`src/rtl/spi_flash_reader_if.sv`:
```
// Request and byte-stream signals between user logic and the SPI flash reader.
// The user-logic side uses the master modport, the reader uses the slave modport.
`timescale 1ns/1ps
interface spi_flash_reader_if;
  logic        start;
  logic [23:0] addr;
  logic [7:0]  len;
  logic        busy;
  logic        done;
  logic [7:0]  rd_data;
  logic        rd_valid;
  logic        rd_ready;

  modport master (
    output start, addr, len, rd_ready,
    input  busy, done, rd_data, rd_valid
  );

  modport slave (
    input  start, addr, len, rd_ready,
    output busy, done, rd_data, rd_valid
  );
endinterface

```
`src/rtl/spi_flash_reader.sv`:
```
// Single-bit SPI READ initiator returning flash bytes over a valid/ready stream.
// Define SPI_FLASH_READER_FAST_READ_EN to issue FAST_READ (0x0B) with 8 dummy SCK cycles.
`timescale 1ns/1ps
module spi_flash_reader #(
  parameter int CLK_DIV = 2
) (
  input  logic               wb_clk_i,
  input  logic               wb_rst_i,
  spi_flash_reader_if.slave  bus,
  output logic               flash_csb,
  output logic               flash_clk,
  output logic               flash_io0,
  input  logic               flash_io1
);

`ifdef SPI_FLASH_READER_FAST_READ_EN
  localparam logic [7:0] CMD_BYTE = 8'h0B;
`else
  localparam logic [7:0] CMD_BYTE = 8'h03;
`endif

  // One counter paces SCK phases while shifting and times the CS# high gap in END.
  localparam int CW = $clog2(2 * CLK_DIV) + 1;
  localparam logic [CW-1:0] DIV_LAST = CW'(CLK_DIV - 1);
  localparam logic [CW-1:0] END_LAST = CW'(2 * CLK_DIV - 1);

  typedef enum logic [2:0] {
    S_IDLE,
    S_CMD,
    S_ADDR,
`ifdef SPI_FLASH_READER_FAST_READ_EN
    S_DUMMY,
`endif
    S_DATA,
    S_END
  } state_t;

  state_t          state_q;
  logic [CW-1:0]   divCnt_q;
  logic            sck_q;
  logic            csb_q;
  logic            io0_q;
  logic [31:0]     txShift_q;
  logic [7:0]      rxShift_q;
  logic [4:0]      bitCnt_q;
  logic [7:0]      bytesLeft_q;
  logic            byteRdy_q;
  logic            rdValid_q;
  logic [7:0]      rdData_q;
  logic            busy_q;
  logic            done_q;

  logic            shifting;
  logic            phaseEnd;
  logic            handshake;
  logic            riseOk;
  logic            doRise;
  logic            doFall;
  logic [4:0]      phaseBits;
  logic            phaseDone;

  assign shifting  = (state_q != S_IDLE) && (state_q != S_END);
  assign phaseEnd  = (divCnt_q == DIV_LAST);
  assign handshake = rdValid_q && bus.rd_ready;
  assign doRise    = shifting && phaseEnd && !sck_q && riseOk;
  assign doFall    = shifting && phaseEnd && sck_q;
  assign phaseDone = (bitCnt_q == phaseBits);

  // A new byte may not start clocking while the previous one is still unclaimed,
  // so SCK simply parks low until the consumer takes it.
  always_comb begin
    riseOk = 1'b1;
    if (state_q == S_DATA) begin
      riseOk = (bytesLeft_q != 8'd0) && !byteRdy_q && !(rdValid_q && !bus.rd_ready);
    end
  end

  always_comb begin
    phaseBits = 5'd8;
    if (state_q == S_ADDR) begin
      phaseBits = 5'd24;
    end
  end

  always_ff @(posedge wb_clk_i or posedge wb_rst_i) begin
    if (wb_rst_i) begin
      state_q     <= S_IDLE;
      divCnt_q    <= '0;
      sck_q       <= 1'b0;
      csb_q       <= 1'b1;
      io0_q       <= 1'b0;
      txShift_q   <= '0;
      rxShift_q   <= '0;
      bitCnt_q    <= '0;
      bytesLeft_q <= '0;
      byteRdy_q   <= 1'b0;
      rdValid_q   <= 1'b0;
      rdData_q    <= '0;
      busy_q      <= 1'b0;
      done_q      <= 1'b0;
    end else begin
      done_q <= 1'b0;
      case (state_q)
        S_IDLE: begin
          if (bus.start) begin
            if (bus.len == 8'd0) begin
              done_q <= 1'b1;
            end else begin
              state_q     <= S_CMD;
              busy_q      <= 1'b1;
              csb_q       <= 1'b0;
              io0_q       <= CMD_BYTE[7];
              txShift_q   <= {CMD_BYTE, bus.addr};
              bytesLeft_q <= bus.len;
              divCnt_q    <= '0;
              sck_q       <= 1'b0;
              bitCnt_q    <= '0;
            end
          end
        end

        S_END: begin
          if (divCnt_q == END_LAST) begin
            state_q  <= S_IDLE;
            done_q   <= 1'b1;
            busy_q   <= 1'b0;
            divCnt_q <= '0;
          end else begin
            divCnt_q <= divCnt_q + CW'(1);
          end
        end

        default: begin
          if (doRise || doFall) begin
            divCnt_q <= '0;
          end else if (!phaseEnd) begin
            divCnt_q <= divCnt_q + CW'(1);
          end

          if (doRise) begin
            sck_q     <= 1'b1;
            rxShift_q <= {rxShift_q[6:0], flash_io1};
            bitCnt_q  <= bitCnt_q + 5'd1;
          end

          // Zeros shift in behind the address, so io0 idles low through dummy and data.
          if (doFall) begin
            sck_q     <= 1'b0;
            io0_q     <= txShift_q[30];
            txShift_q <= {txShift_q[30:0], 1'b0};
            if (phaseDone) begin
              bitCnt_q <= '0;
              case (state_q)
                S_CMD:  state_q <= S_ADDR;
`ifdef SPI_FLASH_READER_FAST_READ_EN
                S_ADDR:  state_q <= S_DUMMY;
                S_DUMMY: state_q <= S_DATA;
`else
                S_ADDR: state_q <= S_DATA;
`endif
                S_DATA: begin
                  rdData_q    <= rxShift_q;
                  byteRdy_q   <= 1'b1;
                  bytesLeft_q <= bytesLeft_q - 8'd1;
                end
                default: state_q <= state_q;
              endcase
            end
          end

          if (byteRdy_q) begin
            rdValid_q <= 1'b1;
            byteRdy_q <= 1'b0;
          end

          if (handshake) begin
            rdValid_q <= 1'b0;
            if (bytesLeft_q == 8'd0) begin
              state_q  <= S_END;
              csb_q    <= 1'b1;
              divCnt_q <= '0;
            end
          end
        end
      endcase
    end
  end

  assign flash_csb    = csb_q;
  assign flash_clk    = sck_q;
  assign flash_io0    = io0_q;
  assign bus.busy     = busy_q;
  assign bus.done     = done_q;
  assign bus.rd_data  = rdData_q;
  assign bus.rd_valid = rdValid_q;

endmodule

```
`src/flat_wrapper.sv`:
```
// flat-port wrapper written by rule: the top's interface ports become plain ports
module spi_flash_reader_flat 
#(
  parameter int CLK_DIV = 2
)
  (wb_clk_i, wb_rst_i, flash_csb, flash_clk, flash_io0, flash_io1, bus_start, bus_addr, bus_len, bus_rd_ready, bus_busy, bus_done, bus_rd_data, bus_rd_valid);
  spi_flash_reader_if bus_i ();
  input  logic wb_clk_i;
  input  logic wb_rst_i;
  output logic flash_csb;
  output logic flash_clk;
  output logic flash_io0;
  input  logic flash_io1;
  input wire logic [$bits(bus_i.start)-1:0] bus_start;
  input wire logic [$bits(bus_i.addr)-1:0] bus_addr;
  input wire logic [$bits(bus_i.len)-1:0] bus_len;
  input wire logic [$bits(bus_i.rd_ready)-1:0] bus_rd_ready;
  output wire logic [$bits(bus_i.busy)-1:0] bus_busy;
  output wire logic [$bits(bus_i.done)-1:0] bus_done;
  output wire logic [$bits(bus_i.rd_data)-1:0] bus_rd_data;
  output wire logic [$bits(bus_i.rd_valid)-1:0] bus_rd_valid;
  assign bus_i.start = bus_start;
  assign bus_i.addr = bus_addr;
  assign bus_i.len = bus_len;
  assign bus_i.rd_ready = bus_rd_ready;
  assign bus_busy = bus_i.busy;
  assign bus_done = bus_i.done;
  assign bus_rd_data = bus_i.rd_data;
  assign bus_rd_valid = bus_i.rd_valid;
  spi_flash_reader #(.CLK_DIV(CLK_DIV)) u_core (.wb_clk_i(wb_clk_i), .wb_rst_i(wb_rst_i), .bus(bus_i), .flash_csb(flash_csb), .flash_clk(flash_clk), .flash_io0(flash_io0), .flash_io1(flash_io1));
endmodule
```
`config.mk`:
```
export PLATFORM = asap7
export DESIGN_NAME = spi_flash_reader_flat
export DESIGN_NICKNAME = d
export VERILOG_FILES = /design/src/rtl/spi_flash_reader_if.sv /design/src/rtl/spi_flash_reader.sv /design/src/flat_wrapper.sv
export SDC_FILE = /design/constraint.sdc
export NUM_CORES = 1
export LEC_CHECK = 0
export ABC_AREA = 1
export BUFFER_PORTS_ARGS = -buffer_cell BUFx2_ASAP7_75t_R
export CORE_ASPECT_RATIO = 0.5
export CORE_UTILIZATION = 50
export CORNER = TC
export CTS_CLUSTER_SIZE = 12
export DETAILED_ROUTE_END_ITERATION = 6
export PLACE_DENSITY = 0.83
export SLEW_MARGIN = 20
export SYNTH_ARGS = -nofsm -noshare
export SYNTH_HDL_FRONTEND = slang
export SYNTH_SLANG_ARGS = --single-unit
```
`constraint.sdc`:
```
# times in ps, capacitances in fF
create_clock -name wb_clk_i -period 320 [get_ports wb_clk_i]
set_input_delay 32 -clock wb_clk_i [delete_from_list [all_inputs] [get_ports wb_clk_i]]
set_output_delay 32 -clock wb_clk_i [all_outputs]
set_load 3 [all_outputs]
```
======== Word level (Yosys, flattened, before mapping) ========
Index checks and enable logic that the tools add are counted.
word-level totals
  output and inout bits ................... 14
  register bits after elaboration ......... 73
  word-level logic and storage cells ...... 128
operators by class
  bitwise operators ....................... 2
  eq/ne operators ......................... 11
  multiplexer cells ....................... 59
  reduce and logical (&&, ||, !) cells .... 39
  add/sub/neg operators ................... 3
operators with widths
  cell                                                                number
  31-bit 2-to-1 mux                                                   3
  31-bit case mux with 2 select lines                                 1
  3-bit 2-to-1 mux                                                    14
  8-bit 2-to-1 mux                                                    5
  5-bit 2-to-1 mux                                                    6
  1-bit 2-to-1 mux                                                    20
  3-bit case mux with 2 select lines                                  3
  8-bit logical NOT                                                   2
  8-bit case mux with 2 select lines                                  1
  4-bit AND reduction                                                 4
  2-bit nonzero test                                                  7
  1-bit case mux with 2 select lines                                  5
  5-bit case mux with 2 select lines                                  1
  3-bit by 2-bit == test with 1-bit output, second input constant     3
  1-bit logical AND                                                   9
  8-bit nonzero test                                                  1
  8-bit by 1-bit subtractor with 8-bit output, second input constant  1
  3-bit by 1-bit == test with 1-bit output, second input constant     2
  2-bit AND reduction                                                 3
  3-bit AND reduction                                                 2
  6-bit AND reduction                                                 1
  3-bit nonzero test                                                  2
  5-bit by 1-bit adder with 5-bit output, second input constant       1
  5-bit == test                                                       1
  11 further kinds                                                    16

======== Logic depth before layout (Yosys ltp) ========
Gate-level depths: netlist (run 1).
  word-level depth ........................ 11
  mapped depth ............................ 11

======== Worst setup path after synthesis (run 1) ========
Ideal clock, no wire load.
  kind .................................... reg2reg
  from .................................... register u_core.state_q[0]
  to ...................................... register u_core.txShift_q[24]
  data required time ...................... 293.1 ps
  arrival time ............................ 324.9 ps
  setup slack ............................. -31.8 ps
  setup time .............................. 26.9 ps
  stages on the path, launching flop included .. 12
  path buffers ............................ 2
  clock period less this slack ............ 351.8 ps
  cell sequence ........................... DFFASRHQNx1 -> BUFx6f -> NAND2x2 -> NOR2x2 -> INVx4 -> NOR2x1 -> AOI21x1 -> NAND2x2 -> NOR2x2 -> BUFx3 -> OAI21x1 -> OAI21x1
on the way
  cells in the longest elaborated chain, start to end .. 6
ends and longest elaborated chain
  item                                                        RTL line                 RTL
  start, declared                                             spi_flash_reader.sv:38   state_t state_q;
  start signal, assigned                                      spi_flash_reader.sv:166  default: state_q <= state_q;
  3-bit != test / 3-bit nonzero test (equally long branches)  spi_flash_reader.sv:62   assign shifting = (state_q != S_IDLE) && (state_q != S_END);
  1-bit logical AND                                           spi_flash_reader.sv:62
  1-bit logical AND (2 in series)                             spi_flash_reader.sv:66   assign doFall = shifting && phaseEnd && sck_q;
  2-bit nonzero test (no line)                                --
  4-bit AND reduction (no line)                               --
  end signal, assigned                                        spi_flash_reader.sv:113  txShift_q <= {CMD_BYTE, bus.addr};
  end signal, assigned                                        spi_flash_reader.sv:150  txShift_q <= {txShift_q[30:0], 1'b0};
  end, declared                                               spi_flash_reader.sv:43   logic [31:0] txShift_q;
Parallel ways exist; a longest one is shown, timed or not.
A chain may end at the register's enable or synchronous reset.

======== Final worst setup path (run 1) ========
  from .................................... register u_core.state_q[1]
  to ...................................... register u_core.txShift_q[18]
Same word-level chain as after synthesis.

==> results of run 1 <==
## stage by stage
| step | cells | hold slack [ps] | total power [mW] |
|---|---|---|---|
| floorplan | 523 | 36.5 | 1.17 |
| global placement | 625 | 39.1 | 1.20 |
| detailed placement | 625 | 39.3 | 1.22 |
| CTS | 650 | 0.739 | 1.42 |
| global route | 653 | 0.272 | 1.48 |
| finish | 653 | 2.78 | 1.43 |
## cell families (layout without fill, tap and decap cells)
group / Yosys count / in the layout / share of synthesized area
AO/OA/AOI/OAI: 143 / 143 / 0.242
XOR/XNOR: 2 / 2 / 0.00518
buffers and inverters: 81 / 155 / 0.0770
flip-flops: 73 / 73 / 0.447
other: 1 / 73 / 0.000707
AND/OR/NAND/NOR: 151 / 151 / 0.228
## flip-flops by register name, indices dropped and copies added (netlist names)
name and flops:
u_core.rxShift_q 8, u_core.flash_clk 1, u_core.flash_csb 1, u_core.bitCnt_q 5, u_core.bus.busy 1, u_core.bus.rd_data 8, u_core.flash_io0 1, u_core.bus.rd_valid 1
u_core.divCnt_q 3, u_core.bus.done 1, u_core.byteRdy_q 1, u_core.state_q 3, u_core.txShift_q 31, u_core.bytesLeft_q 8
## layout by cell type (no fill, tap or decap), types with 3 or more instances in the layout
cell / n
BUFx6f: 4
NAND2x2: 5
BUFx3: 14
NAND2x1: 44
OAI21x1: 58
INVx3: 3
AND3x1: 6
AND2x2: 8
OA21x2: 9
DFFASRHQNx1: 73
TIEHIx1: 73
BUFx10: 4
AO21x1: 59
OAI22x1: 3
OR3x1: 8
NOR3x1: 3
BUFx2: 59
BUFx4: 9
NAND3x1: 6
NOR2x1: 67
INVx1: 58
AOI21x1: 12
## worst max-delay path: stages (launching register included)
cell and delay (ps):
DFFASRHQNx1 75, NAND2x2 30, NOR2x2 24, NAND2x1 15
INVx1 12, AOI21x1 20, NAND2x2 23, NOR2x2 19
BUFx10 37, NAND2x1 17, OAI21x1 11
## what timing repair did
item                                    CTS  global route
hold buffers                              8             1
resized for setup                         1             1
setup buffers                             1             2
gates cloned                              0             0
endpoints found under the setup margin   16            25
endpoints found under the hold margin    12             1
pin swaps                                 0             1
## cell usage after synthesis (all sizes together)
master	instances	area (µm²)
AND2	8	0.700
AND3	6	0.525
AND4	2	0.204
AO21	59	5.16
AO32	1	0.117
AOI21	12	1.40
AOI22	1	0.146
BUF	20	2.06
DFFASRHQN	73	27.7
INV	61	2.71
NAND2	49	4.40
NAND3	6	0.962
NOR2	69	6.15
NOR3	3	0.481
OA21	9	0.919
OAI21	58	6.77
OAI22	3	0.437
OR3	8	0.700
TIEHI	1	0.0437
XOR2	2	0.321
## routing by layer
layer / global-route usage / wire [µm]
M6: 0 / 0
M5: 0.0274 / 45
M4: 0.0268 / 89
M7: 0 / 0
M2: 0.168 / 394
M3: 0.152 / 515
## final cells by class
| type | count | area, µm² |
|---|---|---|
| Sequential cell | 73 | 27.7 |
| Clock buffer | 13 | 1.71 |
| Clock inverter | 3 | 0.219 |
| Fill cell | 624 | 45.3 |
| Tie cell | 73 | 3.19 |
| Inverter | 61 | 2.74 |
| Tap cell | 56 | 1.63 |
| Multi-Input combinational cell | 296 | 29.6 |
| Timing Repair Buffer | 78 | 6.31 |
## final timing paths
path	startpoint	endpoint	slack, ps
setup / recovery	u_core.state_q[1]	u_core.txShift_q[18]	7
hold / removal	wb_rst_i	u_core.txShift_q[13]	3
setup reg to reg	u_core.state_q[1]	u_core.txShift_q[18]	7
hold reg to reg	u_core.txShift_q[29]	u_core.txShift_q[29]	56
max in group asynchronous	wb_rst_i	u_core.flash_csb	206
min in group wb_clk_i	flash_io1	u_core.rxShift_q[0]	5
## power breakdown
part	leakage (nW)	internal [mW]	switching, mW
Sequential	11.6	0.361	0.0858
Combinational	35.0	0.302	0.477
Clock	2.46	0.104	0.0964
Total	49.0	0.767	0.659
==> results.json, run 1 <==
{
  "ant_nets": 0,
  "firstDrtPassIters": 4,
  "synth_area_per_cell_um2": 0.137,
  "power.leakage_nw": 49.0,
  "fin_crit_sh": 0.978,
  "peakVddDrop_uv": 8780,
  "insertion_delay_ps": 64,
  "core-area_um2": 118,
  "wirelength_um": 1050,
  "cp_max_fo": 33,
  "critical_path_class": "flop to flop",
  "netlist_instances": 451,
  "ctsRootBufferMaster": "BUFx4",
  "finalWeightedCongestion": 0.571,
  "utilization": 0.617,
  "fin_tns_setup_ps": 0,
  "endpoint_kind": "flop",
  "clkTransAtPathRegs_ps": 25,
  "r2r_cells": 10,
  "finalSetupViolations": 0,
  "fp.dieH_um": 9.87,
  "yosys_warnings": 1,
  "fin_skew_ps": 4.37,
  "die_w_um": 17.7,
  "finalNetCount": 629,
  "first_iter_violations": 65,
  "vias": 4232,
  "clockBufferDepth": 2,
  "fin_crit_ps": 313,
  "grt_remaining_overflow": 0,
  "drc": 0,
  "routedWlPerCell_um": 1.60,
  "rsz0062_at_grt": "true",
  "io_buffers": 50,
  "tightest_slew_ps": 143,
  "place_ws_ps": -12.1,
  "fin_ws_ps": 7.03,
  "n_antenna_cell": 0,
  "fmax_ghz": 3.20,
  "io_pins": 51,
  "synth_cell_type_count": 26,
  "htreeDepth": 3,
  "powerDensity_mw_per_mm2": 19500,
  "ys_seq_area_frac": 0.447,
  "rows": 28,
  "grt_pass1_wl_um": 1770,
  "vias_per_cell": 6.48,
  "tritoncts": "done",
  "min_path_type": "primary input to async pin",
  "drv_slew": 0,
  "final_area_um2": 73.0,
  "status": "complete, no violations",
  "critPathLaunchType": "flop",
  "placedInstanceArea_um2": 70.1,
  "drive_gt1_frac": 0.206,
  "drv_cap": 0,
  "grt_pass1_vias": 3963,
  "cts_buffers": 9,
  "area_growth_pct": 18.0,
  "arrival_ps": 358,
  "maxSlewHeadroom": 0.554,
  "grt_usage": 0.0764,
  "dieArea_um2": 175,
  "grt_max_degree": 68,
  "initial_utilization": 0.523,
  "hold_viol_final": 0,
  "hpwlAfterDp_um": 775,
  "synth_area_um2": 61.9,
  "ys_ff_latch": 73,
  "cp_data_required_time_ps": 365,
  "cts.sinks": 73
}
Power figures use the tool's default switching activity.
==> inputs of run 2 (changes only) <==
- HOLD_SLACK_MARGIN: not set -> 8.0
==> run 2 against run 1 <==
  * Utilization is 2.2 points higher
  * Combinational power is 2% higher
  * Cell count is 5.1% higher
  * First-iteration DRC count is 14% lower
  * Die area stayed put
  * Global-route usage is 0.18 points higher
==> results.json, run 2 (synthesized netlist as in run 1, its figures left out) <==
{
  "status": "complete, no violations",
  "drive_gt1_frac": 0.248,
  "ant_nets": 0,
  "grt_usage": 0.0783,
  "rr_endpoint": "u_core.txShift_q[18]",
  "rows": 28,
  "grt_pass1_wl_um": 1810,
  "m4WireLength_um": 91,
  "wirelength_um": 1070,
  "peakVddDrop_uv": 8770,
  "firstDrtPassIters": 4,
  "fin_crit_sh": 0.968,
  "fmax_ghz": 3.23,
  "fin_total_pwr_mw": 1.44,
  "io_pins": 51,
  "clockBufferDepth": 2,
  "finalSetupViolations": 0,
  "grt_max_degree": 68,
  "rsz0062_at_grt": "true",
  "fin_skew_ps": 4.54,
  "power.leakage_nw": 51.6,
  "arrival_ps": 355,
  "power_frac_clock": 0.139,
  "first_iter_violations": 56,
  "powerDensity_mw_per_mm2": 19100,
  "area_growth_pct": 22.2,
  "reg2reg_from": "u_core.state_q[1]",
  "finalNetCount": 662,
  "largest-register": "u_core.txShift_q",
  "htreeDepth": 3,
  "finalNonFillerCells": 686,
  "p_int_mw": 0.781,
  "maxSlewHeadroom": 0.573,
  "r2r_cells": 10,
  "critical_path_class": "flop to flop",
  "hpwlAfterDp_um": 775,
  "fin_crit_ps": 310,
  "p_switching_mw": 0.663,
  "insertion_delay_ps": 64,
  "combinationalPowerShare": 0.552,
  "fin_tns_setup_ps": 0,
  "min_path_type": "primary input to flop",
  "n_antenna_cell": 0,
  "wirelength_m2_um": 400,
  "core-area_um2": 118,
  "grt_remaining_overflow": 0,
  "worstHoldEndpoint": "u_core.txShift_q[1]",
  "cts_buffers": 9,
  "cts.sinks": 73,
  "worstHoldStart": "bus_addr[1]",
  "die_w_um": 17.7,
  "dieArea_um2": 175,
  "routedWlPerCell_um": 1.57,
  "cp_data_required_time_ps": 365,
  "wl_m3_um": 538,
  "vias": 4346,
  "cp_max_fo": 33,
  "drv_slew": 0,
  "ctsRootBufferMaster": "BUFx4",
  "final_cell_mix": "BUFx2, DFFASRHQNx1, TIEHIx1, NOR2x1, AO21x1",
  "largest_reg_flops": 31,
  "drv_cap": 0,
  "hold_viol_final": 0,
  "clkTransAtPathRegs_ps": 24,
  "switching_share": 0.459,
  "critPathLaunchType": "flop",
  "finalWeightedCongestion": 0.571,
  "vias_per_cell": 6.34,
  "holdPathStages": 4,
  "io_buffers": 50,
  "endpoint_kind": "flop",
  "tritoncts": "done",
  "p_seq_frac": 0.310,
  "initial_utilization": 0.523,
  "grt_pass1_vias": 4094,
  "fp.dieH_um": 9.87,
  "tightest_slew_ps": 137,
  "utilization": 0.639,
  "drc": 0,
  "fin_hold_ws_ps": 11.7,
  "post-place-cells": 625,
  "r2r_slack_ps": 10,
  "layout_commonest_cell": "BUFx2"
}
## run 2: power by group through the flow
stage | Clock, mW | Sequential (mW) | Combinational, mW
2_1_floorplan | 0 | 0.443 | 0.724
3_3_place_gp | 0 | 0.452 | 0.752
3_5_place_dp | 0 | 0.454 | 0.766
4_1_cts | 0.202 | 0.447 | 0.780
5_1_grt | 0.210 | 0.454 | 0.838
6_report | 0.200 | 0.447 | 0.797
## run 2: what timing repair did
action,in CTS,in global routing
endpoints found under the setup margin,16,25
setup buffers,1,3
hold buffers,36,5
hold endpoints to repair,35,5
resized for setup,1,4
pin swaps,0,2
## run 2: critical path, cell delays in order, from the launching register on
cell and delay [ps]:
DFFASRHQNx1 75, NAND2x2 30, NOR2x2 23, NAND2x1 15, INVx1 12, AOI21x1 20, NAND2x2 23, NOR2x2 23
BUFx16f 32, NAND2x1 16, OAI21x1 10
## run 2: final cells by class
cell class                      count  area, µm²
Fill cell                         610       42.8
Multi-Input combinational cell    296       29.6
Sequential cell                    73       27.7
Timing Repair Buffer              111       8.88
Tie cell                           73       3.19
Inverter                           61       2.74
Clock buffer                       13       1.71
Tap cell                           56       1.63
Clock inverter                      3      0.219
## run 2: worst max path at each step
stage,from,end,slack [ps],depth (start not counted)
after floorplan,u_core.state_q[0],u_core.txShift_q[16],-24,11
after global placement,u_core.divCnt_q[0],u_core.txShift_q[24],-4,8
after detailed placement,u_core.divCnt_q[0],u_core.txShift_q[24],-12,8
after CTS,u_core.state_q[1],u_core.txShift_q[24],1,10
after global routing,u_core.state_q[1],u_core.txShift_q[24],-2,10
final,u_core.state_q[1],u_core.txShift_q[18],10,10
## run 2: metrics by stage
step | area, µm² | setup slack (ps)
4_1_cts | 74.8 | 1.12
5_1_grt | 75.6 | -1.93
6_report | 75.6 | 10.2
3_3_place_gp | 70.1 | -3.63
2_1_floorplan | 65.3 | -23.6
3_5_place_dp | 70.1 | -12.1
## run 2: metal layers
metal / vias up / track usage / part of all wire
M7: - / 0 / 0
M6: 0 / 0 / 0
M5: 0 / 0.0271 / 0.040
M4: 45 / 0.0250 / 0.085
M3: 218 / 0.159 / 0.50
M2: 2358 / 0.172 / 0.37
M1: 1725 / - / -
==> inputs of run 3 (changes only) <==
--- a/config.mk
+++ b/config.mk
@@ -15,3 +15,3 @@
 export HOLD_SLACK_MARGIN = 8.0
-export PLACE_DENSITY = 0.83
+export PLACE_DENSITY = 0.77
 export SLEW_MARGIN = 20
==> constraint.sdc (replaced) <==
# times in ps, capacitances in fF
create_clock -name wb_clk_i -period 320 [get_ports wb_clk_i]
set_input_delay 48 -clock wb_clk_i [delete_from_list [all_inputs] [get_ports wb_clk_i]]
set_output_delay 48 -clock wb_clk_i [all_outputs]
set_load 3 [all_outputs]
==> run 3 against run 2 <==
  * Total power decreased by 0.40%
  * Combinational power decreased by 0.8%
  * Clock skew decreased by 0.41 ps
  * Worst hold slack improved by 6.6 ps
  * Setup slack improved by 0.57 ps
  * First-iteration DRC count increased by 96%
  * Register-to-register slack about the same
  * Flip-flop and latch count unchanged
  * Critical path depth decreased by 2
==> results.json, run 3 (synthesized netlist as in run 1, its figures left out) <==
{
  "drive_gt1_frac": 0.213,
  "clockBufferDepth": 2,
  "regArea_um2": 27.7,
  "status": "complete, no violations",
  "fin_crit_sh": 0.966,
  "crit_path_top_delay_cell": "DFFASRHQNx1",
  "utilization": 0.620,
  "dieArea_um2": 175,
  "cp_data_required_time_ps": 365,
  "area_growth_pct": 18.7,
  "fmax_ghz": 3.23,
  "hpwlAfterDp_um": 774,
  "hold_viol_final": 0,
  "tritoncts": "done",
  "fin_crit_ps": 309,
  "largest-register": "u_core.txShift_q",
  "drv_slew": 0,
  "wirelength_um": 1040,
  "grt_pass1_vias": 3975,
  "ctsRootBufferMaster": "BUFx4",
  "htreeDepth": 3,
  "min_path_type": "primary input to flop",
  "drv_cap": 0,
  "slowest_delay_ps": 63,
  "fin_tns_setup_ps": 0,
  "cts.sinks": 73,
  "critical_path_class": "flop to flop",
  "grt_max_degree": 49,
  "finalSetupViolations": 0,
  "arrival_ps": 354,
  "io_pins": 51,
  "routedWlPerCell_um": 1.57,
  "final_cell_mix": "DFFASRHQNx1, TIEHIx1, NOR2x1, AO21x1",
  "initial_utilization": 0.523,
  "finalNetCount": 634,
  "drc": 0,
  "maxSlewHeadroom": 0.480,
  "tightest_slew_ps": 166,
  "insertion_delay_ps": 63,
  "r2r_slack_ps": 11,
  "cp_max_fo": 35,
  "clkTransAtPathRegs_ps": 22,
  "final.fill_count": 656,
  "fin_total_pwr_mw": 1.44,
  "final_area_um2": 73.4,
  "die_w_um": 17.7,
  "vias": 4230,
  "placedInstanceArea_um2": 70.5,
  "first_iter_violations": 110,
  "rsz0062_at_grt": "false",
  "peakVddDrop_uv": 6470,
  "n_antenna_cell": 0,
  "fp.dieH_um": 9.87,
  "ant_nets": 0,
  "place_ws_ps": 4.09,
  "largest_reg_flops": 31,
  "crit_chain": "INVx1, AND3x1, INVx1, OA21x2, NOR2x2, BUFx10, OAI21x1, OAI21x1",
  "grt_pass1_wl_um": 1760,
  "fin_ws_ps": 10.8,
  "core-area_um2": 118,
  "fin_skew_ps": 4.14,
  "grt_remaining_overflow": 0,
  "powerDensity_mw_per_mm2": 19600,
  "finalWeightedCongestion": 0.567,
  "io_buffers": 50,
  "grt_usage": 0.0754,
  "rows": 28,
  "multi_input_area_um2": 29.6,
  "cts_buffers": 9,
  "firstDrtPassIters": 4,
  "endpoint_kind": "flop",
  "critPathLaunchType": "flop",
  "vias_per_cell": 6.43,
  "power.leakage_nw": 49.6
}
-- run 3: area by class of cell --
| cell class | count | area share |
|---|---|---|
| tie cells | 73 | 0.0435 |
| well taps | 56 | 0.0222 |
| flip-flops and latches | 73 | 0.377 |
| clock inverters | 2 | 0.00258 |
| inverters | 61 | 0.0373 |
| clock buffers | 14 | 0.0242 |
| repair buffers | 83 | 0.0907 |
| multi-input cells | 296 | 0.403 |
-- run 3: repair_timing --
action,in CTS,in global routing
setup buffers,0,5
endpoints found under the setup margin,0,15
hold buffers,6,1
resized for setup,0,1
hold endpoints to repair,18,1
-- run 3: worst paths after layout --
kind                                         start                    end  cells past startpoint
worst max-delay path            u_core.divCnt_q[0]   u_core.txShift_q[24]                      8
worst min-delay path                   bus_addr[0]    u_core.txShift_q[0]                      4
max in group asynchronous                 wb_rst_i  u_core.bus.rd_data[4]                      4
min in group asynchronous                 wb_rst_i   u_core.txShift_q[23]                      3
worst max register to register  u_core.divCnt_q[0]   u_core.txShift_q[24]                      8
worst min register to register    u_core.flash_io0       u_core.flash_io0                      1
-- run 3: layer usage --
layer	wire (µm)	vias up	part of all wire	GRT usage
M1	-	1669	-	-
M6	0	0	0	0
M4	87	43	0.084	0.0281
M5	34	0	0.033	0.0238
M3	503	209	0.49	0.144
M2	410	2309	0.40	0.174
M7	0	-	0	0
-- run 3: power breakdown --
group	switching, mW	leakage, nW	internal (mW)	total (mW)
Combinational	0.479	35.5	0.312	0.791
Clock	0.0958	2.53	0.106	0.202
Sequential	0.0842	11.6	0.361	0.445
-- run 3: metrics by stage --
stage	instances	hold WS, ps
finish	658	18.3
CTS	652	8.57
floorplan	523	52.5
global route	658	15.9
global placement	630	56.0
detailed placement	630	56.4
-- run 3: critical path, delay by kind of cell (launching register included) --
family | cells | cell delay [ps]
DFF | 1 | 63
buffers and inverters | 3 | 78
AOI/OAI and AO/OA | 3 | 74
and+or+nand+nor | 2 | 62
